**config.mk**
```make
export PLATFORM = asap7
export DESIGN_NAME = tx_frame_scheduler_flat
export DESIGN_NICKNAME = d
export VERILOG_FILES = /design/src/rtl/serial_ctrl_pkg.sv /design/src/rtl/tx_frame_scheduler_if.sv /design/src/rtl/rr_arbiter2.sv /design/src/rtl/tx_frame_scheduler.sv /design/src/flat_wrapper.sv
export SDC_FILE = /design/constraint.sdc
export NUM_CORES = 1
export LEC_CHECK = 0
export ABC_AREA = 1
export BUFFER_PORTS_ARGS = -buffer_cell BUFx2_ASAP7_75t_R
export CORE_UTILIZATION = 30
export CORNER = BC
export DETAILED_ROUTE_END_ITERATION = 10
export SLEW_MARGIN = 5
export SYNTH_ARGS = -nofsm -noshare
export SYNTH_HDL_FRONTEND = slang
export SYNTH_HIERARCHICAL = 1
export SYNTH_MINIMUM_KEEP_SIZE = 0
export SYNTH_SLANG_ARGS = --single-unit
export TNS_END_PERCENT = 5
```
**constraint.sdc**
```tcl
# times in ps, capacitances in fF
create_clock -name clk -period 180 [get_ports clk]
set_clock_uncertainty 10 [all_clocks]
set_input_delay 36 -clock clk [delete_from_list [all_inputs] [get_ports clk]]
set_output_delay 36 -clock clk [all_outputs]
set_load 0.5 [all_outputs]
```
**src/rtl/serial_ctrl_pkg.sv**
```systemverilog
// Shared types and defaults for the character-serial send/receive blocks.
package serial_ctrl_pkg;

   // Character frame: start, 8 data, stop.
   localparam int FRAME_BITS_DEF = 10;
   // Width of the transmitter's bit-in-character count.
   localparam int BIC_W          = 4;

   typedef enum logic [1:0] {
      IDLE = 2'd0,
      LOAD = 2'd1,
      SEND = 2'd2,
      GAP  = 2'd3
   } sched_state_e;

   // One-hot winner of a 2-way round-robin: a lone requester always wins,
   // a tie goes to whoever was not granted last.
   function automatic logic [1:0] rr_pick(input logic [1:0] req, input logic last_grant);
      logic [1:0] g;
      g = req;
      if (req == 2'b11) g = last_grant ? 2'b01 : 2'b10;
      return g;
   endfunction

endpackage

```
**src/rtl/tx_frame_scheduler_if.sv**
```systemverilog
// Requester / transmitter handshake bundle around tx_frame_scheduler.
interface tx_frame_scheduler_if
   import serial_ctrl_pkg::*;
();
   logic [1:0]       req;
   logic [7:0]       data0;
   logic [7:0]       data1;
   logic [1:0]       ack;
   logic             tx_load;
   logic             tx_transmit;
   logic [7:0]       tx_data;
   logic [BIC_W-1:0] tx_bic;
   logic             busy;
   logic             frame_done;
   logic             timeout;

   // Scheduler side.
   modport slave (
      input  req, data0, data1, tx_bic,
      output ack, tx_load, tx_transmit, tx_data, busy, frame_done, timeout
   );

   // Requesters plus transmitter side.
   modport master (
      output req, data0, data1, tx_bic,
      input  ack, tx_load, tx_transmit, tx_data, busy, frame_done, timeout
   );
endinterface

```
**src/rtl/rr_arbiter2.sv**
```systemverilog
// Two-way round-robin grant; remembers the last accepted winner.
module rr_arbiter2
   import serial_ctrl_pkg::*;
(
   input  logic       clk,
   input  logic       rst,
   input  logic [1:0] req,
   input  logic       accept,
   output logic [1:0] gnt
);
   logic last_grant_q, last_grant_d;

   // Winner from current requests; history only moves on an accepted grant.
   always_comb begin
      gnt          = rr_pick(req, last_grant_q);
      last_grant_d = last_grant_q;
      if (accept && (gnt != 2'b00)) last_grant_d = gnt[1];
   end

   // last_grant resets to 1 so requester 0 wins the first tie.
   always_ff @(posedge clk or posedge rst) begin
      if (rst) last_grant_q <= 1'b1;
      else     last_grant_q <= last_grant_d;
   end
endmodule

```
**src/rtl/tx_frame_scheduler.sv**
```systemverilog
// Shares the character-serial transmitter between two byte sources:
// arbitrates, latches the byte, runs load/transmit and watches tx_bic
// for the end of the frame, then enforces an inter-frame gap.
module tx_frame_scheduler
   import serial_ctrl_pkg::*;
#(
   parameter int FRAME_BITS     = FRAME_BITS_DEF,
   parameter int GAP_CYCLES     = 2,
   parameter int TIMEOUT_CYCLES = 4096
)(
   input logic                  clk,
   input logic                  reset,
   tx_frame_scheduler_if.slave  bus
);
   localparam int               TMO_W    = $clog2(TIMEOUT_CYCLES + 1);
   localparam int               GAP_W    = (GAP_CYCLES > 1) ? $clog2(GAP_CYCLES) : 1;
   localparam int               GAP_LAST = (GAP_CYCLES > 0) ? GAP_CYCLES - 1 : 0;
   localparam logic [BIC_W-1:0] BIC_LAST = BIC_W'(FRAME_BITS - 1);
   localparam logic [TMO_W-1:0] TMO_LAST = TMO_W'(TIMEOUT_CYCLES - 1);
   localparam logic [TMO_W-1:0] TMO_MAX  = {TMO_W{1'b1}};

   sched_state_e     state_q, state_d;
   logic [1:0]       ack_q, ack_d;
   logic             tx_load_q, tx_load_d;
   logic             tx_transmit_q, tx_transmit_d;
   logic [7:0]       tx_data_q, tx_data_d;
   logic             busy_q, busy_d;
   logic             frame_done_q, frame_done_d;
   logic             timeout_q, timeout_d;
   logic [BIC_W-1:0] bic_prev_q, bic_prev_d;
   logic [TMO_W-1:0] tmo_cnt_q, tmo_cnt_d;
   logic [GAP_W-1:0] gap_cnt_q, gap_cnt_d;

   logic [1:0]       gnt;
   logic             accept;
   logic             done;

   // Grants are only taken in IDLE, so a requester that keeps req high for
   // a cycle after its ack cannot be accepted twice.
   assign accept = (state_q == IDLE) && (bus.req != 2'b00);

   // Frame ends on the counter wrap only; a drop to 0 from any other count
   // is a glitch, not a completion.
   assign done = (bic_prev_q == BIC_LAST) && (bus.tx_bic == '0);

   rr_arbiter2 u_arb (
      .clk    (clk),
      .rst    (reset),
      .req    (bus.req),
      .accept (accept),
      .gnt    (gnt)
   );

   // Next-state and next-output logic; every output is registered below.
   always_comb begin
      state_d       = state_q;
      ack_d         = 2'b00;
      tx_load_d     = 1'b0;
      tx_transmit_d = 1'b0;
      tx_data_d     = tx_data_q;
      frame_done_d  = 1'b0;
      timeout_d     = 1'b0;
      bic_prev_d    = bic_prev_q;
      tmo_cnt_d     = tmo_cnt_q;
      gap_cnt_d     = gap_cnt_q;

      case (state_q)
         IDLE: begin
            if (accept) begin
               state_d   = LOAD;
               ack_d     = gnt;
               tx_load_d = 1'b1;
               tx_data_d = gnt[1] ? bus.data1 : bus.data0;
            end
         end

         LOAD: begin
            state_d       = SEND;
            tx_transmit_d = 1'b1;
            tmo_cnt_d     = '0;
            bic_prev_d    = '0;
         end

         SEND: begin
            bic_prev_d = bus.tx_bic;
            if (done) begin
               frame_done_d = 1'b1;
               gap_cnt_d    = '0;
               state_d      = (GAP_CYCLES == 0) ? IDLE : GAP;
            end else if (tmo_cnt_q == TMO_LAST) begin
               timeout_d = 1'b1;
               state_d   = IDLE;
            end else begin
               tx_transmit_d = 1'b1;
               // Saturate rather than wrap.
               if (tmo_cnt_q != TMO_MAX) tmo_cnt_d = tmo_cnt_q + 1'b1;
            end
         end

         GAP: begin
            if (gap_cnt_q == GAP_W'(GAP_LAST)) state_d = IDLE;
            else                               gap_cnt_d = gap_cnt_q + 1'b1;
         end

         default: state_d = IDLE;
      endcase

      busy_d = (state_d != IDLE);
   end

   // State, counters, byte latch and registered outputs.
   always_ff @(posedge clk or posedge reset) begin
      if (reset) begin
         state_q       <= IDLE;
         ack_q         <= 2'b00;
         tx_load_q     <= 1'b0;
         tx_transmit_q <= 1'b0;
         tx_data_q     <= 8'h00;
         busy_q        <= 1'b0;
         frame_done_q  <= 1'b0;
         timeout_q     <= 1'b0;
         bic_prev_q    <= '0;
         tmo_cnt_q     <= '0;
         gap_cnt_q     <= '0;
      end else begin
         state_q       <= state_d;
         ack_q         <= ack_d;
         tx_load_q     <= tx_load_d;
         tx_transmit_q <= tx_transmit_d;
         tx_data_q     <= tx_data_d;
         busy_q        <= busy_d;
         frame_done_q  <= frame_done_d;
         timeout_q     <= timeout_d;
         bic_prev_q    <= bic_prev_d;
         tmo_cnt_q     <= tmo_cnt_d;
         gap_cnt_q     <= gap_cnt_d;
      end
   end

   assign bus.ack         = ack_q;
   assign bus.tx_load     = tx_load_q;
   assign bus.tx_transmit = tx_transmit_q;
   assign bus.tx_data     = tx_data_q;
   assign bus.busy        = busy_q;
   assign bus.frame_done  = frame_done_q;
   assign bus.timeout     = timeout_q;
endmodule

```
**src/flat_wrapper.sv**
```systemverilog
// flat-port wrapper written by rule: the top's interface ports become plain ports
module tx_frame_scheduler_flat import serial_ctrl_pkg::*;
#(
   parameter int FRAME_BITS     = FRAME_BITS_DEF,
   parameter int GAP_CYCLES     = 2,
   parameter int TIMEOUT_CYCLES = 4096
)
  (clk, reset, bus_req, bus_data0, bus_data1, bus_tx_bic, bus_ack, bus_tx_load, bus_tx_transmit, bus_tx_data, bus_busy, bus_frame_done, bus_timeout);
  tx_frame_scheduler_if bus_i ();
  input logic clk;
  input logic reset;
  input wire logic [$bits(bus_i.req)-1:0] bus_req;
  input wire logic [$bits(bus_i.data0)-1:0] bus_data0;
  input wire logic [$bits(bus_i.data1)-1:0] bus_data1;
  input wire logic [$bits(bus_i.tx_bic)-1:0] bus_tx_bic;
  output wire logic [$bits(bus_i.ack)-1:0] bus_ack;
  output wire logic [$bits(bus_i.tx_load)-1:0] bus_tx_load;
  output wire logic [$bits(bus_i.tx_transmit)-1:0] bus_tx_transmit;
  output wire logic [$bits(bus_i.tx_data)-1:0] bus_tx_data;
  output wire logic [$bits(bus_i.busy)-1:0] bus_busy;
  output wire logic [$bits(bus_i.frame_done)-1:0] bus_frame_done;
  output wire logic [$bits(bus_i.timeout)-1:0] bus_timeout;
  assign bus_i.req = bus_req;
  assign bus_i.data0 = bus_data0;
  assign bus_i.data1 = bus_data1;
  assign bus_i.tx_bic = bus_tx_bic;
  assign bus_ack = bus_i.ack;
  assign bus_tx_load = bus_i.tx_load;
  assign bus_tx_transmit = bus_i.tx_transmit;
  assign bus_tx_data = bus_i.tx_data;
  assign bus_busy = bus_i.busy;
  assign bus_frame_done = bus_i.frame_done;
  assign bus_timeout = bus_i.timeout;
  tx_frame_scheduler #(.FRAME_BITS(FRAME_BITS), .GAP_CYCLES(GAP_CYCLES), .TIMEOUT_CYCLES(TIMEOUT_CYCLES)) u_core (.clk(clk), .reset(reset), .bus(bus_i));
endmodule
```
==> results of run 1 <==
==> cells in the final DEF (no fill, tap or decap), types with 8 or more instances in the layout <==
cell | Yosys | final
DFFASRHQNx1 | 36 | 36
TIEHIx1 | 2 | 36
BUFx3 | 0 | 26
INVx1 | 43 | 43
AO21x1 | 23 | 23
AOI21x1 | 8 | 8
BUFx2 | 2 | 49
NAND2x1 | 32 | 31
OAI21x1 | 14 | 14
NOR2x1 | 24 | 23
AND2x2 | 20 | 20
==> metal layers <==
layer	GRT usage, %	vias to the layer above
M1	-	903
M2	9.57	1136
M3	9.55	71
M4	1.22	36
M5	2.93	0
M6	0	0
M7	0	-
==> registers in the layout, summed over array words and instances, names as in the netlist <==
name,cells
u_core/bus.tx_data,8
u_core/tmo_cnt_q,13
u_core/state_q,2
u_core/bus.tx_load,1
u_core/bus.timeout,1
u_core/bus.ack,2
u_core/u_arb/last_grant_q,1
u_core/gap_cnt_q,1
u_core/bus.frame_done,1
u_core/bus.busy,1
u_core/bus.tx_transmit,1
u_core/bic_prev_q,4
==> area by class of cell <==
class                           count  area [um^2]
Clock buffer                        8         1.01
Timing Repair Buffer               75         6.21
Multi-Input combinational cell    147         14.7
Fill cell                         536         59.1
Tie cell                           36         1.57
Sequential cell                    36         13.6
Inverter                           45         2.03
Tap cell                           74         2.16
==> repair_timing <==
| item | in CTS | in global routing |
|---|---|---|
| gates resized for setup | 0 | 2 |
| setup buffers | 0 | 1 |
| hold endpoints to repair | 5 | 0 |
| endpoints found under the setup margin | 0 | 14 |
| hold buffers | 6 | 0 |
==> power by group through the flow <==
stage	combinational [W]	sequential, W	clock [W]
after global placement	0.000784	0.000432	0
after floorplan	0.000535	0.000438	0
after CTS	0.000792	0.000424	0.000244
after global routing	0.000846	0.000430	0.000252
after detailed placement	0.000787	0.000433	0
final	0.000807	0.000424	0.000240
==> through the flow <==
step	total power, W	setup WS, ps
CTS	0.00146	0.661
global route	0.00153	-3.53
detailed placement	0.00122	3.52
finish	0.00147	1.57
global placement	0.00122	4.37
floorplan	0.000973	-23.6
==> logic make-up after synthesis <==
family,Yosys count,share of synthesized area [%]
compound gates,55,18.7
xor+xnor,3,1.57
buf+inv,48,7.58
flops,36,44.6
other cells,2,0.286
simple gates,89,27.3
==> worst min-delay path: stages <==
cell and delay, ps:
BUFx2 10, BUFx2 13, BUFx2 13, INVx1 6
==> path summary, 6_finish.rpt <==
kind                                                   from                               endpoint  slack (ps)  cells after the start
max                             u_core/state_q[1]$_DFF_PP0_        u_core/tmo_cnt_q[8]$_DFFE_PP0P_           2                      7
min                                                   reset  u_core/u_arb/last_grant_q$_DFFE_PP1P_           5                      4
max reg2reg                     u_core/state_q[1]$_DFF_PP0_        u_core/tmo_cnt_q[8]$_DFFE_PP0P_           2                      7
min reg2reg                u_core/tmo_cnt_q[11]$_DFFE_PP0P_       u_core/tmo_cnt_q[11]$_DFFE_PP0P_          31                      1
max in group asynchronous                             reset       u_core/bic_prev_q[2]$_DFFE_PP0P_         121                      4
min in group clk                                 bus_req[1]  u_core/u_arb/last_grant_q$_DFFE_PP1P_           5                      3
==> flow_metrics.tcl, run 1 <==
set metrics [dict create \
    status "finished clean" \
    hold_violations 0 \
    route.m4.wl_um 22 \
    grtUsageTotal_pct 4.74 \
    htree_levels 2 \
    wl_m2_um 199 \
    synth_warnings 34 \
    max_slew_margin_pct 82.7 \
    core-area_um2 100 \
    clkTransAtPathRegs_ps 25 \
    place_congestion 0.534 \
    ir_worst_vdd_mv 7.15 \
    grt_pass1_vias 2187 \
    p_switching_w 0.000573 \
    synth_flop_cell "DFFASRHQNx1" \
    finalCritPeriodShare_pct 99.1 \
    synth.most_common_cell "INVx1" \
    path_class "flop to flop" \
    synth_largest_area_cell "DFFASRHQNx1" \
    setup_violations 0 \
    intPower_w 0.000898 \
    seq_area_frac_synth_pct 44.6 \
    diodes 0 \
    ys_seq_elements 36 \
    area_delta_synth_final_pct 34.9 \
    drive_gt1_share_pct 35.4 \
    netSwitchingFraction_pct 39.0 \
    boundaryPins 39 \
    crit_path_max_fanout 7 \
    ys_types 20 \
    start_util_pct 30.5 \
    placed_area_um2 39.6 \
    grt_max_degree 24 \
    powerDensity_nw_per_um2 35600 \
    drv_slew 0 \
    die_x_um 12.1 \
    drtPass1Iterations 3 \
    cts.sinks 36 \
    io_buffers 38 \
    std_cell_rows 37 \
    crit_family "flip-flops" \
    startpoint_type "flop" \
    end_kind "flop" \
    design_area_um2 41.3 \
    syn_area_um2 30.6 \
    nNetsFinal 370 \
    synth_cells 233 \
    dieArea_um2 146 \
    worst_hold_path_type "input port to asynchronous set/reset pin" \
    syn_avg_cell_area_um2 0.131 \
    fin_util_pct 41.1 \
    fin_setup_tns_ps 0 \
    crit_buf_inv 3 \
    wl_m3_um 267 \
    numCtsBuffers 5 \
    wl_um 530 \
    fin_crit_ps 178 \
    leakage_nw 20.9 \
    antenna_left 0 \
    top_layer "M5" \
    required_ps 196 \
    die_y_um 12.1 \
    rsz0062_at_grt "yes" \
    synthArstFlopShare_pct 100 \
    synthTopCellsByCount "INVx1, DFFASRHQNx1, NAND2x1" \
    tritoncts "built" \
    synth.top_cell.area_share_pct 44.6 \
    root_buffer "BUFx2" \
    drt_iter0_markers 43 \
    gr-total-overflow 0 \
    cap_violations 0 \
    drc 0 \
    crit_arrival_ps 194 \
    hpwl_um 437 \
    combPwrFrac_pct 54.9 \
    max_freq_mhz 5600 \
    tightestPinTransition_ps 55.4 \
    via_per_inst 5.10 \
    wl_per_cell_um 1.26 \
    path_cells "INVx1 > NOR2x1 > BUFx6f > AOI21x1 > BUFx6f > NAND2x1 > NAND2x1" \
    insertion_delay_ps 39 \
    power_frac_clock_pct 16.3 \
    dp_cells 406 \
    synth_area_leaders "DFFASRHQNx1, NAND2x1, NOR2x1" \
    seqPwrFrac_pct 28.8 \
    worst_path_max_delay_cell "DFFASRHQNx1" \
    critPathMaxStageDelay_ps 56 \
    worst_hold_slack_ps 4.90 \
    vias 2146 \
    grt_pass1_wl_um 903 \
    layoutNonFillerInstCount 421 \
    clk_path_buf_depth 2 \
]
Power figures use the tool's default switching activity.
==> inputs of run 2 (changes only) <==
- PLACE_DENSITY: unset -> 0.63
==> flow_metrics.tcl, run 2 (synthesis gave the netlist of run 1 again) <==
set metrics [dict create \
    grt_pass1_vias 2325 \
    area_delta_synth_final_pct 34.8 \
    largest_register "u_core/tmo_cnt_q" \
    nNetsFinal 370 \
    drtPass1Iterations 3 \
    power_frac_clock_pct 16.5 \
    required_ps 195 \
    timing.rr.end "u_core/tmo_cnt_q[8]$_DFFE_PP0P_" \
    design_area_um2 41.2 \
    root_buffer "BUFx2" \
    intPower_w 0.000888 \
    p_total_w 0.00147 \
    start_util_pct 30.5 \
    drv_slew 0 \
    gr-total-overflow 0 \
    via_per_inst 5.22 \
    drt_iter0_markers 37 \
    rsz0062_at_grt "yes" \
    r2r_setup_slack_ps -2 \
    r2r_start "u_core/state_q[1]$_DFF_PP0_" \
    numCtsBuffers 5 \
    layout_common_cells "BUFx2, INVx1, DFFASRHQNx1, TIEHIx1, NAND2x1" \
    leakage_nw 20.8 \
    max_slew_margin_pct 70.8 \
    htree_levels 2 \
    end_kind "flop" \
    worst_hold_slack_ps 5.82 \
    whs_path_depth 3 \
    fin_crit_ps 182 \
    vias 2199 \
    grt_pass1_wl_um 939 \
    clkTransAtPathRegs_ps 26 \
    tritoncts "built" \
    worst_hold_path_type "input port to flop" \
    grt_max_degree 15 \
    combPwrFrac_pct 54.6 \
    max_freq_mhz 5490 \
    finalCritPeriodShare_pct 101 \
    io_buffers 38 \
    die_x_um 12.1 \
    status "complete, but fails checks" \
    cap_violations 0 \
    dieArea_um2 146 \
    insertion_delay_ps 39 \
    startpoint_type "flop" \
    tightestPinTransition_ps 93.5 \
    layoutNonFillerInstCount 421 \
    dp_cells 403 \
    wl_per_cell_um 1.28 \
    crit_path_max_fanout 7 \
    drive_gt1_share_pct 36.0 \
    final_common_cell "BUFx2" \
    hold_violations 0 \
    diodes 0 \
    ir_worst_vdd_mv 8.64 \
    route.m4.wl_um 24 \
    netSwitchingFraction_pct 39.4 \
    hp-start "bus_req[1]" \
    cts.sinks 36 \
    wl_um 539 \
    finalWorstSetupSlack_ps -2.26 \
    hpwl_um 431 \
    clk_path_buf_depth 2 \
    seqPwrFrac_pct 28.9 \
    core-area_um2 100 \
    placed_area_um2 39.2 \
    crit_arrival_ps 198 \
    fin_util_pct 41.1 \
    powerDensity_nw_per_um2 35600 \
    largest_reg_flops 13 \
    antenna_left 0 \
    hold_end "u_core/u_arb/last_grant_q$_DFFE_PP1P_" \
    drc 0 \
    failed_checks "negative setup slack" \
    std_cell_rows 37 \
    p_switching_w 0.000578 \
    boundaryPins 39 \
    place_congestion 0.528 \
    nFillCells 512 \
    path_class "flop to flop" \
    grtUsageTotal_pct 4.79 \
    wl_m2_um 198 \
    worstRegToRegCells 7 \
    die_y_um 12.1 \
    wl_m3_um 277 \
    setup_violations 3 \
]
-- run 2: changes by cell type in the layout (fill, tap and decap cells not counted) --
cell | previous run | this run
NOR2x1 | 23 | 22
BUFx3 | 26 | 27
NAND2x1 | 31 | 32
INVx2 | 0 | 2
NAND2x2 | 4 | 3
NOR2x2 | 5 | 6
BUFx6f | 5 | 4
INVx1 | 43 | 41
-- run 2: critical path: stages (launching register included) --
cell	delay [ps]
DFFASRHQNx1	56
INVx1	16
NOR2x1	16
BUFx3	18
AOI21x1	14
BUFx6f	19
NAND2x1	8
NAND2x1	9
-- run 2: timing repair --
item | 4_1_cts | 5_1_grt
setup endpoints to repair | 3 | 10
gates cloned | 0 | 1
setup buffers | 2 | 1
hold buffers | 6 | 0
hold endpoints to repair | 5 | 0
resized for setup | 1 | 5
pin swaps | 2 | 2
-- run 2: power by group through the flow --
stage | Combinational [W] | Sequential, W | Clock [W]
6_report | 0.000801 | 0.000424 | 0.000241
4_1_cts | 0.000783 | 0.000423 | 0.000244
5_1_grt | 0.000844 | 0.000429 | 0.000252
3_5_place_dp | 0.000770 | 0.000432 | 0
3_3_place_gp | 0.000764 | 0.000431 | 0
2_1_floorplan | 0.000535 | 0.000438 | 0
-- run 2: layer usage --
metal | share of wire [%] | up-vias | track usage (%)
M7 | 0 | - | 0
M6 | 0 | 0 | 0
M5 | 6.9 | 0 | 2.52
M4 | 4.5 | 40 | 1.11
M3 | 51 | 70 | 10.0
M2 | 37 | 1186 | 9.71
M1 | - | 903 | -
-- run 2: layout make-up --
type | count | area [um^2] | area share, %
tie | 36 | 1.57 | 3.82
sequential | 36 | 13.6 | 33.1
tap | 74 | 2.16 | 5.23
inverter | 45 | 2.06 | 4.98
timing repair buffer | 75 | 6.15 | 14.9
clock buffer | 8 | 1.01 | 2.44
multi-input combinational | 147 | 14.7 | 35.5
-- run 2: stage by stage --
stage | TNS (ps) | setup WS, ps
after global placement | 0 | 2.91
after floorplan | -205 | -23.6
after global routing | -39.3 | -6.68
after detailed placement | 0 | 0.218
after CTS | -2.57 | -1.39
final | -3.49 | -2.26
-- run 2: worst max-delay path by stage --
stage                                     from                              end  depth (start not counted)
2_1_floorplan  u_core/tmo_cnt_q[0]$_DFFE_PP0P_  u_core/tmo_cnt_q[1]$_DFFE_PP0P_                          8
3_3_place_gp   u_core/tmo_cnt_q[0]$_DFFE_PP0P_  u_core/tmo_cnt_q[6]$_DFFE_PP0P_                          7
3_5_place_dp   u_core/tmo_cnt_q[0]$_DFFE_PP0P_  u_core/tmo_cnt_q[6]$_DFFE_PP0P_                          7
4_1_cts        u_core/tmo_cnt_q[4]$_DFFE_PP0P_  u_core/tmo_cnt_q[1]$_DFFE_PP0P_                          8
5_1_grt        u_core/tmo_cnt_q[4]$_DFFE_PP0P_  u_core/tmo_cnt_q[1]$_DFFE_PP0P_                          8
6_report           u_core/state_q[1]$_DFF_PP0_  u_core/tmo_cnt_q[8]$_DFFE_PP0P_                          7
